`config.mk`:
```
export PLATFORM = ihp-sg13g2
export DESIGN_NAME = alu_multicycle_flat
export DESIGN_NICKNAME = d
export VERILOG_FILES = /design/src/rtl/alu_multicycle_pkg.sv /design/src/rtl/alu_multicycle_if.sv /design/src/rtl/alu_multicycle_mul_shift_add.sv /design/src/rtl/alu_multicycle.sv /design/src/flat_wrapper.sv
export SDC_FILE = /design/constraint.sdc
export NUM_CORES = 1
export LEC_CHECK = 0
export BUFFER_PORTS_ARGS = -buffer_cell sg13g2_buf_4
export CELL_PAD_IN_SITES_DETAIL_PLACEMENT = 1
export CELL_PAD_IN_SITES_GLOBAL_PLACEMENT = 2
export CORE_MARGIN = 18
export CORE_UTILIZATION = 35
export DETAILED_ROUTE_END_ITERATION = 8
export PLACE_DENSITY_LB_ADDON = 0.1
export SYNTH_ARGS = -nofsm -noshare
export SYNTH_HDL_FRONTEND = slang
export SYNTH_SLANG_ARGS = --single-unit
```
`constraint.sdc`:
```
create_clock -name clk_i -period 6.7 [get_ports clk_i]
set_input_delay 0 -clock clk_i [delete_from_list [all_inputs] [get_ports clk_i]]
set_output_delay 0 -clock clk_i [all_outputs]
set_load 0.1 [all_outputs]
```
`src/rtl/alu_multicycle_pkg.sv`:
```
// Shared opcodes and FSM encoding for the execute-stage ALU.
package alu_multicycle_pkg;

  localparam int unsigned ALU_OP_W = 4;

  localparam logic [ALU_OP_W-1:0] ALU_ADD = 4'b0000;
  localparam logic [ALU_OP_W-1:0] ALU_SUB = 4'b1000;
  localparam logic [ALU_OP_W-1:0] ALU_AND = 4'b0111;
  localparam logic [ALU_OP_W-1:0] ALU_XOR = 4'b0100;
  localparam logic [ALU_OP_W-1:0] ALU_SLL = 4'b0001;
  localparam logic [ALU_OP_W-1:0] ALU_SRA = 4'b1101;
  localparam logic [ALU_OP_W-1:0] ALU_MUL = 4'b1111;

  typedef enum logic {
    ST_IDLE = 1'b0,
    ST_MUL  = 1'b1
  } state_e;

endpackage

```
`src/rtl/alu_multicycle_if.sv`:
```
// Request/response bundle between the ID/EX stage and the ALU.
interface alu_multicycle_if
  import alu_multicycle_pkg::*;
#(
  parameter int unsigned WIDTH = 32
);

  logic                start_i;
  logic [ALU_OP_W-1:0] aluctr_i;
  logic [WIDTH-1:0]    data1_i;
  logic [WIDTH-1:0]    data2_i;
  logic                flush_i;
  logic                busy_o;
  logic                done_o;
  logic [WIDTH-1:0]    result_o;
  logic                zero_o;

  modport master (
    output start_i, aluctr_i, data1_i, data2_i, flush_i,
    input  busy_o, done_o, result_o, zero_o
  );

  modport slave (
    input  start_i, aluctr_i, data1_i, data2_i, flush_i,
    output busy_o, done_o, result_o, zero_o
  );

endinterface

```
`src/rtl/alu_multicycle_mul_shift_add.sv`:
```
// Iterative radix-2 shift-add multiplier datapath with fixed WIDTH-step latency.
module mul_shift_add #(
  parameter int unsigned WIDTH = 32
) (
  input  logic             clk_i,
  input  logic             rst_i,
  input  logic             start_i,
  input  logic             run_i,
  input  logic             flush_i,
  input  logic [WIDTH-1:0] a_i,
  input  logic [WIDTH-1:0] b_i,
  output logic             done_c_o,
  output logic [WIDTH-1:0] sum_c_o
);

  localparam int unsigned SHW = $clog2(WIDTH);

  logic [WIDTH-1:0] mcand_q, mcand_d;
  logic [WIDTH-1:0] mplier_q, mplier_d;
  logic [WIDTH-1:0] acc_q, acc_d;
  logic [SHW-1:0]   cnt_q, cnt_d;

  // Partial sum including the current multiplier bit; on the last step this is the product.
  assign sum_c_o  = acc_q + (mplier_q[0] ? mcand_q : '0);
  assign done_c_o = run_i && !flush_i && (cnt_q == SHW'(WIDTH - 1));

  // Load on accept, one shift-add step per cycle while running, clear counter on flush.
  always_comb begin
    mcand_d  = mcand_q;
    mplier_d = mplier_q;
    acc_d    = acc_q;
    cnt_d    = cnt_q;
    if (flush_i) begin
      cnt_d = '0;
    end else if (start_i) begin
      mcand_d  = a_i;
      mplier_d = b_i;
      acc_d    = '0;
      cnt_d    = '0;
    end else if (run_i) begin
      acc_d    = sum_c_o;
      mcand_d  = mcand_q << 1;
      mplier_d = mplier_q >> 1;
      cnt_d    = cnt_q + SHW'(1);
    end
  end

  // Datapath registers.
  always_ff @(posedge clk_i or negedge rst_i) begin
    if (!rst_i) begin
      mcand_q  <= '0;
      mplier_q <= '0;
      acc_q    <= '0;
      cnt_q    <= '0;
    end else begin
      mcand_q  <= mcand_d;
      mplier_q <= mplier_d;
      acc_q    <= acc_d;
      cnt_q    <= cnt_d;
    end
  end

endmodule

```
`src/rtl/alu_multicycle.sv`:
```
// Execute-stage ALU: single-cycle ops plus a fixed-latency iterative multiply.
module alu_multicycle
  import alu_multicycle_pkg::*;
#(
  parameter int unsigned WIDTH = 32
) (
  input  logic             clk_i,
  input  logic             rst_i,
  alu_multicycle_if.slave  bus
);

  localparam int unsigned SHW = $clog2(WIDTH);

  state_e           state_q, state_d;
  logic             done_q, done_d;
  logic [WIDTH-1:0] result_q, result_d;
  logic             zero_q, zero_d;
  logic             mul_start_c;
  logic             mul_done_c;
  logic [WIDTH-1:0] mul_sum_c;
  logic [WIDTH-1:0] alu_c;
  logic [SHW-1:0]   shamt_c;

  assign shamt_c = bus.data2_i[SHW-1:0];

  // Single-cycle operation results; unknown codes yield zero.
  always_comb begin
    alu_c = '0;
    unique case (bus.aluctr_i)
      ALU_ADD: alu_c = bus.data1_i + bus.data2_i;
      ALU_SUB: alu_c = bus.data1_i - bus.data2_i;
      ALU_AND: alu_c = bus.data1_i & bus.data2_i;
      ALU_XOR: alu_c = bus.data1_i ^ bus.data2_i;
      ALU_SLL: alu_c = bus.data1_i << shamt_c;
      ALU_SRA: alu_c = WIDTH'($signed(bus.data1_i) >>> shamt_c);
      default: alu_c = '0;
    endcase
  end

  mul_shift_add #(.WIDTH(WIDTH)) u_mul (
    .clk_i    (clk_i),
    .rst_i    (rst_i),
    .start_i  (mul_start_c),
    .run_i    (state_q == ST_MUL),
    .flush_i  (bus.flush_i),
    .a_i      (bus.data1_i),
    .b_i      (bus.data2_i),
    .done_c_o (mul_done_c),
    .sum_c_o  (mul_sum_c)
  );

  // Next-state and result update; flush beats both start and completion.
  always_comb begin
    state_d     = state_q;
    done_d      = 1'b0;
    result_d    = result_q;
    zero_d      = zero_q;
    mul_start_c = 1'b0;
    unique case (state_q)
      ST_IDLE: begin
        if (!bus.flush_i && bus.start_i) begin
          if (bus.aluctr_i == ALU_MUL) begin
            mul_start_c = 1'b1;
            state_d     = ST_MUL;
          end else begin
            result_d = alu_c;
            zero_d   = (alu_c == '0);
            done_d   = 1'b1;
          end
        end
      end
      ST_MUL: begin
        if (bus.flush_i) begin
          state_d = ST_IDLE;
        end else if (mul_done_c) begin
          result_d = mul_sum_c;
          zero_d   = (mul_sum_c == '0);
          done_d   = 1'b1;
          state_d  = ST_IDLE;
        end
      end
      default: state_d = ST_IDLE;
    endcase
  end

  // State and output registers.
  always_ff @(posedge clk_i or negedge rst_i) begin
    if (!rst_i) begin
      state_q  <= ST_IDLE;
      done_q   <= 1'b0;
      result_q <= '0;
      zero_q   <= 1'b1;
    end else begin
      state_q  <= state_d;
      done_q   <= done_d;
      result_q <= result_d;
      zero_q   <= zero_d;
    end
  end

  assign bus.busy_o   = (state_q == ST_MUL);
  assign bus.done_o   = done_q;
  assign bus.result_o = result_q;
  assign bus.zero_o   = zero_q;

endmodule

```
`src/flat_wrapper.sv`:
```
// flat-port wrapper written by rule: the top's interface ports become plain ports
module alu_multicycle_flat import alu_multicycle_pkg::*;
#(
  parameter int unsigned WIDTH = 32
)
  (clk_i, rst_i, bus_start_i, bus_aluctr_i, bus_data1_i, bus_data2_i, bus_flush_i, bus_busy_o, bus_done_o, bus_result_o, bus_zero_o);
  alu_multicycle_if #(.WIDTH(WIDTH)) bus_i ();
  input  logic clk_i;
  input  logic rst_i;
  input wire logic [$bits(bus_i.start_i)-1:0] bus_start_i;
  input wire logic [$bits(bus_i.aluctr_i)-1:0] bus_aluctr_i;
  input wire logic [$bits(bus_i.data1_i)-1:0] bus_data1_i;
  input wire logic [$bits(bus_i.data2_i)-1:0] bus_data2_i;
  input wire logic [$bits(bus_i.flush_i)-1:0] bus_flush_i;
  output wire logic [$bits(bus_i.busy_o)-1:0] bus_busy_o;
  output wire logic [$bits(bus_i.done_o)-1:0] bus_done_o;
  output wire logic [$bits(bus_i.result_o)-1:0] bus_result_o;
  output wire logic [$bits(bus_i.zero_o)-1:0] bus_zero_o;
  assign bus_i.start_i = bus_start_i;
  assign bus_i.aluctr_i = bus_aluctr_i;
  assign bus_i.data1_i = bus_data1_i;
  assign bus_i.data2_i = bus_data2_i;
  assign bus_i.flush_i = bus_flush_i;
  assign bus_busy_o = bus_i.busy_o;
  assign bus_done_o = bus_i.done_o;
  assign bus_result_o = bus_i.result_o;
  assign bus_zero_o = bus_i.zero_o;
  alu_multicycle #(.WIDTH(WIDTH)) u_core (.clk_i(clk_i), .rst_i(rst_i), .bus(bus_i));
endmodule
```
==> flow_metrics.py, run 1 <==
metrics = {
    "run_status": {
        "status": "finished, violations left",
        "violations": "max-fanout violations",
    },
    "power": {
        "peakVddDrop_uv": 2080,
        "powerDensity_nw_per_um2": 113,
        "p_leak_uw": 3.21,
    },
    "finish": {
        "area_delta_synth_final_pct": 10.6,
        "drive_gt1_share_pct": 6.77,
        "diodes": 0,
        "finish.utilization_pct": 39.3,
        "final_common_cell": "nand2_1",
        "final_cell_mix": "nand2_1, o21ai_1, buf_1",
        "fin_area_sq_um": 33700,
        "fin_nets": 2608,
    },
    "critical_path": {
        "cp-start-kind": "input pin",
        "arrival_ns": 4.39,
        "worstSetupPathType": "in -> reg",
        "required_ns": 6.87,
        "endpoint_kind": "flop",
        "path_max_fanout": 8,
    },
    "global_routing": {
        "grt_pass1_wl_mm": 141,
        "overflow": 0,
        "antenna_found_initial": 0,
        "grt_pass1_vias": 18486,
        "grt_usage_pct": 11.3,
        "grt_max_degree": 17,
    },
    "floorplanning": {
        "rows": 77,
        "die_y_um": 331,
        "io_pins": 107,
        "initial_utilization_pct": 35.5,
        "nWellTaps": 0,
        "dieArea_sq_um": 110000,
        "core_area_sq_um": 85800,
        "die_w_um": 331,
    },
    "clock_network": {
        "clock_path_buffers": 3,
        "path_clk_slew_ns": 0.02,
        "tritoncts": "done",
        "htreeDepth": 5,
        "clock-root-buffer": "buf_16",
        "postCtsSetupBuffers": 0,
        "clk_latency_ns": 0.31,
        "cts.sinks": 136,
        "cts_made_buffers": 49,
    },
    "timing": {
        "fin_skew_ns": 0.0142,
        "slew_violations": 0,
        "fin_crit_sh_pct": 63.0,
        "fanout_violations": 1,
        "tightest_slew_ns": 0.644,
        "min_period_ns": 4.22,
        "rsz0062_at_grt": "false",
        "fin_tns_setup_ns": 0,
        "timing.slew.headroom_pct": 74.3,
        "setup_viol": 0,
        "finalHoldViolCount": 0,
        "max_freq_mhz": 237,
    },
    "place": {
        "placed_cell_area_sq_um": 31000,
        "portBuffers": 106,
        "place.gp.congestion": 0.523,
        "dpl.hpwl_mm": 79.7,
    },
    "routing": {
        "drt-initial-drc-count": 1212,
        "routed_wl_mm": 95.4,
        "viasPerCell": 7.02,
        "final_antenna_net_count": 0,
        "firstDrtPassIters": 4,
        "vias": 17843,
        "drc": 0,
        "wl_per_cell_um": 37.5,
    },
    "flow_run": {
        "maxCapViolations": 0,
    },
    "logic_synthesis": {
        "syn_inst": 2433,
        "synth-seq-cells": 136,
        "postSynthNetCount": 2505,
        "ys_seq_area_share_pct": 21.9,
        "syn-cell-area_sq_um": 30500,
        "ys_warn_count": 1,
        "syn_avg_cell_area_sq_um": 12.5,
        "netlist-cell-type-count": 36,
    },
    "hold_path": {
        "hold_class": "in -> reg",
    },
}
==> metrics by stage <==
step           hold WS, ns  std cells  setup WS (ns)  total power (uW)
6_report            0.0926       2542           2.48              3810
5_1_grt             0.0245       2542           2.09              3970
4_1_cts            0.00247       2539           2.73              3820
3_5_place_dp         0.191       2456           2.33              2360
3_3_place_gp         0.195       2456           2.39              2350
2_1_floorplan       0.0970       2433           3.88              2070
==> logic make-up (layout without fill, tap and decap cells) <==
| group | after synthesis | in the layout | share of synthesized area (%) |
|---|---|---|---|
| AND/OR/NAND/NOR | 906 | 906 | 25.4 |
| AO/OA/AOI/OAI | 649 | 649 | 21.1 |
| multiplexers | 168 | 168 | 13.2 |
| flip-flops | 136 | 136 | 21.9 |
| XOR/XNOR | 156 | 156 | 7.43 |
| buffers and inverters | 418 | 527 | 11.0 |
==> per-layer routing <==
metal	wire length (um)	part of all wire (%)	GRT usage, %
Metal5	71	0.074	0
Metal4	3680	3.9	0.573
Metal2	47100	49	26.2
Metal3	44600	47	19.1
==> path summary, 6_finish.rpt <==
kind	start	slack (ns)	to	cells after the start
max	bus_data2_i[2]	2.48	u_core.bus.zero_o$_DFFE_PN1P_	20
min	bus_data1_i[23]	0.09	u_core.u_mul.mcand_q[23]$_DFFE_PN0P_	3
max reg2reg	u_core.u_mul.mplier_q[0]$_DFFE_PN0P_	2.89	u_core.bus.zero_o$_DFFE_PN1P_	18
min reg2reg	u_core.bus.result_o[1]$_DFFE_PN0P_	0.28	u_core.bus.result_o[1]$_DFFE_PN0P_	2
max in group asynchronous	rst_i	4.68	u_core.bus.result_o[4]$_DFFE_PN0P_	9
min in group asynchronous	rst_i	0.28	u_core.u_mul.mplier_q[19]$_DFFE_PN0P_	2
==> synth_stat cells, drive strengths merged <==
cell type  number  area, sq um
a22oi          78          846
a21o           29          368
xnor2         114         1650
mux2          119         2160
nor3           47          463
nor2b          32          290
nand4          22          240
and2           67          608
and3           19          241
mux4           49         1870
inv            72          392
a21oi         224         2050
nand2b         27          245
xor2           42          610
nand3b         13          165
nand3          83          753
nor2          168         1220
o21ai         267         2420
nor4           35          446
or2            20          181
nand2         346         2510
a221oi         51          740
and4            5         72.6
or4             7          102
dfrbpq        136         6660
buf           346         2970
or3            15          191
==> power breakdown <==
group,internal (uW),switching [uW]
Sequential,1290,101
Combinational,361,609
Clock,1060,380
Total,2720,1090
==> layout make-up <==
class,instances,area (sq um)
fill,6273,52100
multi-input combinational,1879,20500
sequential,136,6660
timing repair buffer,398,3920
clock buffer,49,2220
inverter,72,392
clock inverter,8,43.5
==> flip-flops by register name, summed over array words and instances (netlist names) <==
register               cells
u_core.bus.result_o       32
u_core.u_mul.acc_q        32
u_core.u_mul.mcand_q      32
u_core.u_mul.mplier_q     32
u_core.u_mul.cnt_q         5
u_core.bus.busy_o          1
u_core.bus.done_o          1
u_core.bus.zero_o          1
==> what timing repair did <==
item,in CTS,in global routing
hold buffers,26,3
gates resized for setup,0,0
hold endpoints to repair,35,3
==> critical path, stage by stage <==
cell and delay, ns:
dlygate4sd3_1 0.36, buf_4 0.10, nor4_2 0.53, nand4_1 0.53, or3_1 0.24, a22oi_1 0.17, a221oi_1 0.16, and2_1 0.12
a221oi_1 0.26, nand3_1 0.28, o21ai_1 0.21, a22oi_1 0.19, nand2_1 0.13, o21ai_1 0.10, xnor2_1 0.17, a221oi_1 0.28
nand3b_1 0.12, or4_1 0.21, nor4_2 0.13, a221oi_1 0.11
No activity file was read; power rests on OpenSTA's default activity.
==> inputs of run 2 (changes only) <==
==> constraint.sdc (replaced) <==
create_clock -name clk_i -period 3.7 [get_ports clk_i]
set_input_delay 0 -clock clk_i [delete_from_list [all_inputs] [get_ports clk_i]]
set_output_delay 0 -clock clk_i [all_outputs]
set_load 0.1 [all_outputs]
==> run 2 against run 1 <==
The flow still finishes with violations (max-fanout violations). Wire length up 1.6%. Flip-flop and latch count unchanged. Register-to-register slack worse by 2.6 ns. Critical path depth up 3. Power up 81%. Cell count up 3.1%. Worst hold slack worse by 0.025 ns. Worst setup slack worse by 2.3 ns. Non-clock buffer count up 79. Largest cell class unchanged.
==> flow_metrics.py, run 2 (synthesis results as in run 1) <==
metrics = {
    "timing": {
        "min_period_ns": 3.56,
        "fin_skew_ns": 0.0145,
        "tightest_slew_ns": 0.619,
        "finalHoldViolCount": 0,
        "fanout_violations": 1,
        "timing.slew.headroom_pct": 75.3,
        "worst_slack_ns": 0.142,
        "max_freq_mhz": 281,
        "fin_crit_sh_pct": 96.2,
        "setup_viol": 0,
        "slew_violations": 0,
        "whs_ns": 0.0673,
    },
    "finish": {
        "area_delta_synth_final_pct": 12.7,
        "multi_input_area_sq_um": 20500,
        "fin_nets": 2687,
        "drive_gt1_share_pct": 7.29,
        "final_common_cell": "nand2_1",
        "regArea_sq_um": 6660,
        "final_cell_mix": "nand2_1, buf_1, o21ai_1",
        "diodes": 0,
        "fin_area_sq_um": 34400,
        "fill_cells": 6327,
    },
    "routing": {
        "vias": 18060,
        "wl_metal4_mm": 3.69,
        "wl_metal3_mm": 45.6,
        "firstDrtPassIters": 5,
        "routed_wl_mm": 96.9,
        "final_antenna_net_count": 0,
        "wl_per_cell_um": 37.0,
        "drc": 0,
        "viasPerCell": 6.89,
        "drt-initial-drc-count": 1072,
        "routedLengthmetal2_mm": 47.7,
    },
    "place": {
        "portBuffers": 106,
        "place.gp.congestion": 0.526,
        "placed_cell_area_sq_um": 31500,
        "place_ws_ns": -0.145,
        "dpl.hpwl_mm": 81.6,
    },
    "critical_path": {
        "endpoint_kind": "flop",
        "required_ns": 3.87,
        "path_max_fanout": 8,
        "cpMaxStageDelayCell": "dlygate4sd3_1",
        "worstSetupPathType": "in -> reg",
        "cp-start-kind": "input pin",
        "crit_chain": "dlygate4sd3_1, buf_4, nor4_2, and3_2, nand4_1, o21ai_1, buf_2, nand4_1, buf_1, nor3_1, a21oi_1, xnor2_1, nor4_1, nor4_1, nand3_1, nor4_1, buf_1, nand4_1, nor2_1, nand4_1, or4_1, nor4_2, a221oi_1",
        "cpMostUsedCell": "nand4_1",
        "arrival_ns": 3.73,
        "cpPeakStageDelay_ns": 0.36,
    },
    "power": {
        "peakVddDrop_uv": 5530,
        "powerDensity_nw_per_um2": 201,
        "p_leak_uw": 3.17,
    },
    "global_routing": {
        "antenna_found_initial": 0,
        "overflow": 0,
        "grt_max_degree": 17,
        "grt_pass1_vias": 18609,
        "grt_pass1_wl_mm": 141,
        "grt_usage_pct": 11.4,
    },
    "clock_network": {
        "cts.sinks": 136,
        "clock_path_buffers": 3,
        "path_clk_slew_ns": 0.02,
        "tritoncts": "done",
        "clk_latency_ns": 0.31,
        "htreeDepth": 5,
        "clock-root-buffer": "buf_16",
        "cts_made_buffers": 49,
    },
    "floorplanning": {
        "initial_utilization_pct": 35.5,
        "io_pins": 107,
        "nWellTaps": 0,
        "rows": 77,
        "die_y_um": 331,
        "core_area_sq_um": 85800,
        "die_w_um": 331,
        "dieArea_sq_um": 110000,
    },
    "run_status": {
        "violations": "max-fanout violations",
        "status": "finished, violations left",
    },
    "flow_run": {
        "maxCapViolations": 0,
    },
    "hold_path": {
        "hold_class": "in -> reg",
    },
}
run 2: power breakdown:
part | internal, uW | switching (uW)
sequential | 2340 | 188
combinational | 675 | 1110
clock | 1920 | 667
total | 4940 | 1970
run 2: repair_timing:
action,CTS,global route
setup buffers,0,11
resized for setup,0,4
hold buffers,31,0
hold endpoints to repair,37,0
endpoints found under the setup margin,0,3
run 2: worst paths after layout:
| kind | startpoint | end | slack (ns) | cells after the start |
|---|---|---|---|---|
| max in group asynchronous | rst_i | u_core.u_mul.mplier_q[4]$_DFFE_PN0P_ | 2.32 | 6 |
| max reg2reg | u_core.u_mul.mplier_q[0]$_DFFE_PN0P_ | u_core.bus.zero_o$_DFFE_PN1P_ | 0.34 | 21 |
| min reg2reg | u_core.bus.result_o[9]$_DFFE_PN0P_ | u_core.bus.result_o[9]$_DFFE_PN0P_ | 0.28 | 2 |
| min | bus_data2_i[12] | u_core.u_mul.mplier_q[12]$_DFFE_PN0P_ | 0.07 | 3 |
| min in group asynchronous | rst_i | u_core.u_mul.mplier_q[20]$_DFFE_PN0P_ | 0.29 | 2 |
| max | bus_data2_i[5] | u_core.bus.zero_o$_DFFE_PN1P_ | 0.14 | 23 |
run 2: worst max-delay path, delay by kind of cell:
kind	cells	cell delay (ns)
simple gates	14	2.32
buf+inv	5	0.81
compound gates	3	0.40
xor+xnor	1	0.16
run 2: layout make-up:
type	instances	area share [%]
timing repair buffer	477	13.3
sequential	136	19.4
clock buffer	49	6.47
clock inverter	8	0.127
inverter	72	1.14
multi-input combinational	1879	59.6
run 2: metrics by stage:
stage	TNS [ns]	utilization, %	std cells	power, uW
finish	0	40.1	2621	6910
detailed placement	-0.145	36.7	2522	4300
global route	-0.0158	40.1	2621	7200
floorplan	0	-	2433	3740
CTS	0	39.9	2610	6930
global placement	-0.0524	36.7	2522	4280
run 2: layer usage:
metal	track usage [%]	part of all wire (%)	vias up
Metal1	-	-	8928
Metal2	26.5	49	8691
Metal3	19.4	47	439
Metal4	0.519	3.8	2
Metal5	0	0.0072	-
==> inputs of run 3 (changes only) <==
--- a/config.mk
+++ b/config.mk
@@ -8,10 +8,13 @@
 export BUFFER_PORTS_ARGS = -buffer_cell sg13g2_buf_4
 export CELL_PAD_IN_SITES_DETAIL_PLACEMENT = 1
 export CELL_PAD_IN_SITES_GLOBAL_PLACEMENT = 2
+export CORE_ASPECT_RATIO = 1.75
 export CORE_MARGIN = 18
 export CORE_UTILIZATION = 35
+export CTS_BUF_LIST = sg13g2_buf_4 sg13g2_buf_8 sg13g2_buf_16
 export DETAILED_ROUTE_END_ITERATION = 8
 export PLACE_DENSITY_LB_ADDON = 0.1
+export REMOVE_ABC_BUFFERS = 1
 export SYNTH_ARGS = -nofsm -noshare
 export SYNTH_HDL_FRONTEND = slang
 export SYNTH_SLANG_ARGS = --single-unit
==> run 3 against run 2 <==
Wire length up 5.9%. Flip-flop and latch count unchanged. Power up 1.3%. Largest cell class unchanged. The run still ends with max-fanout violations unresolved. Cell count up 1.8%. Via count up 3.7%. Clock-buffer cell count unchanged. Largest power group unchanged. Critical path depth up 2.
==> flow_metrics.py, run 3 (synthesis results as in run 1) <==
metrics = {
    "run_status": {
        "status": "finished, violations left",
        "violations": "max-fanout violations",
    },
    "routing": {
        "routed_wl_mm": 103,
        "drc": 0,
        "wl_per_cell_um": 38.5,
        "final_antenna_net_count": 0,
        "vias": 18735,
        "viasPerCell": 7.02,
        "firstDrtPassIters": 5,
        "drt-initial-drc-count": 1546,
    },
    "floorplanning": {
        "dieArea_sq_um": 110000,
        "io_pins": 107,
        "initial_utilization_pct": 35.2,
        "nWellTaps": 0,
        "die_w_um": 259,
        "die_y_um": 426,
        "rows": 103,
        "core_area_sq_um": 86700,
    },
    "power": {
        "total_power_uw": 7000,
        "powerDensity_nw_per_um2": 201,
        "p_leak_uw": 3.20,
        "peakVddDrop_uv": 6720,
    },
    "timing": {
        "fin_crit_sh_pct": 94.0,
        "max_freq_mhz": 287,
        "slew_violations": 0,
        "fin_skew_ns": 0.0131,
        "timing.slew.headroom_pct": 83.1,
        "fin_tns_setup_ns": 0,
        "setup_viol": 0,
        "finalHoldViolCount": 0,
        "whs_ns": 0.0363,
        "fanout_violations": 1,
        "min_period_ns": 3.48,
        "tightest_slew_ns": 0.423,
    },
    "clock_network": {
        "cts.sinks": 136,
        "path_clk_slew_ns": 0.02,
        "clk_latency_ns": 0.31,
        "clock-root-buffer": "buf_16",
        "tritoncts": "done",
        "htreeDepth": 5,
        "cts_made_buffers": 49,
        "clock_path_buffers": 3,
    },
    "critical_path": {
        "worstSetupPathType": "in -> reg",
        "path_max_fanout": 7,
        "arrival_ns": 3.64,
        "cp-start-kind": "input pin",
        "endpoint_kind": "flop",
        "required_ns": 3.86,
    },
    "place": {
        "dpl.hpwl_mm": 86.1,
        "place.gp.congestion": 0.624,
        "portBuffers": 106,
    },
    "finish": {
        "finish.utilization_pct": 40.2,
        "fin_nets": 2733,
        "diodes": 0,
        "final_cell_mix": "buf_1, nand2_1, o21ai_1",
        "area_delta_synth_final_pct": 14.3,
        "drive_gt1_share_pct": 8.02,
        "final_common_cell": "buf_1",
    },
    "global_routing": {
        "grt_pass1_wl_mm": 148,
        "overflow": 0,
        "grt_max_degree": 17,
        "grt_usage_pct": 12.0,
        "grt_pass1_vias": 18470,
        "antenna_found_initial": 1,
    },
    "flow_run": {
        "maxCapViolations": 0,
    },
    "hold_path": {
        "hold_class": "in -> reg",
    },
}
## run 3: cell types whose count changed in the layout (fill, tap and decap cells not counted), sizes merged
cell / before / now
buf: 495 / 536
dlygate4sd3: 31 / 36
## run 3: per-layer routing
layer	GRT usage, %	vias to the layer above	wire [um]
Metal4	1.26	0	7560
Metal1	-	9032	-
Metal3	15.9	695	37900
Metal2	32.3	9008	57200
Metal5	0	-	0
## run 3: final timing paths
kind | startpoint | end | slack [ns] | cells after the start
max reg2reg | u_core.u_mul.mplier_q[0]$_DFFE_PN0P_ | u_core.bus.zero_o$_DFFE_PN1P_ | 0.32 | 19
max in group asynchronous | rst_i | u_core.u_mul.acc_q[16]$_DFFE_PN0P_ | 2.78 | 5
min in group asynchronous | rst_i | u_core.u_mul.mcand_q[19]$_DFFE_PN0P_ | 0.12 | 2
max | bus_data2_i[6] | u_core.bus.zero_o$_DFFE_PN1P_ | 0.22 | 25
min | bus_data2_i[13] | u_core.u_mul.mplier_q[13]$_DFFE_PN0P_ | 0.04 | 4
min reg2reg | u_core.bus.result_o[23]$_DFFE_PN0P_ | u_core.bus.result_o[23]$_DFFE_PN0P_ | 0.28 | 2
## run 3: timing repair
item	CTS	global route
gates resized for setup	0	10
setup buffers	0	16
setup endpoints to repair	0	6
hold buffers	36	0
hold endpoints to repair	40	0
## run 3: critical path, stage by stage
cell,delay (ns)
dlygate4sd3_1,0.36
buf_4,0.11
nor4_2,0.20
and3_2,0.24
nand4_1,0.10
buf_2,0.11
o21ai_1,0.14
buf_2,0.12
nand4_1,0.16
nor3_2,0.11
buf_1,0.09
nor2_1,0.04
xnor2_1,0.09
buf_2,0.11
nor4_2,0.08
nor4_2,0.17
nand3_1,0.20
nor4_2,0.22
nand4_1,0.15
nor2_2,0.10
nand4_1,0.14
buf_2,0.13
or4_1,0.22
nor4_2,0.13
a221oi_1,0.11
## run 3: stage by stage
step | instances | setup slack, ns | instance area (sq um)
3_5_place_dp | 2558 | -0.00121 | 31800
4_1_cts | 2651 | 0.0117 | 34600
6_report | 2667 | 0.221 | 34800
3_3_place_gp | 2558 | 0.114 | 31800
5_1_grt | 2667 | -0.0121 | 34800
2_1_floorplan | 2087 | -1.05 | 27500
## run 3: area by class of cell
class / instances / area, sq um
repair buffers: 523 / 5000
clock buffers: 49 / 2220
multi-input cells: 1879 / 20500
inverters: 72 / 392
clock inverters: 8 / 43.5
flip-flops and latches: 136 / 6660
fillers: 6383 / 51900
## run 3: power by group
part	total, uW	switching (uW)	internal [uW]
clock	2660	731	1920
sequential	2530	182	2340
combinational	1820	1120	691
total	7000	2040	4960
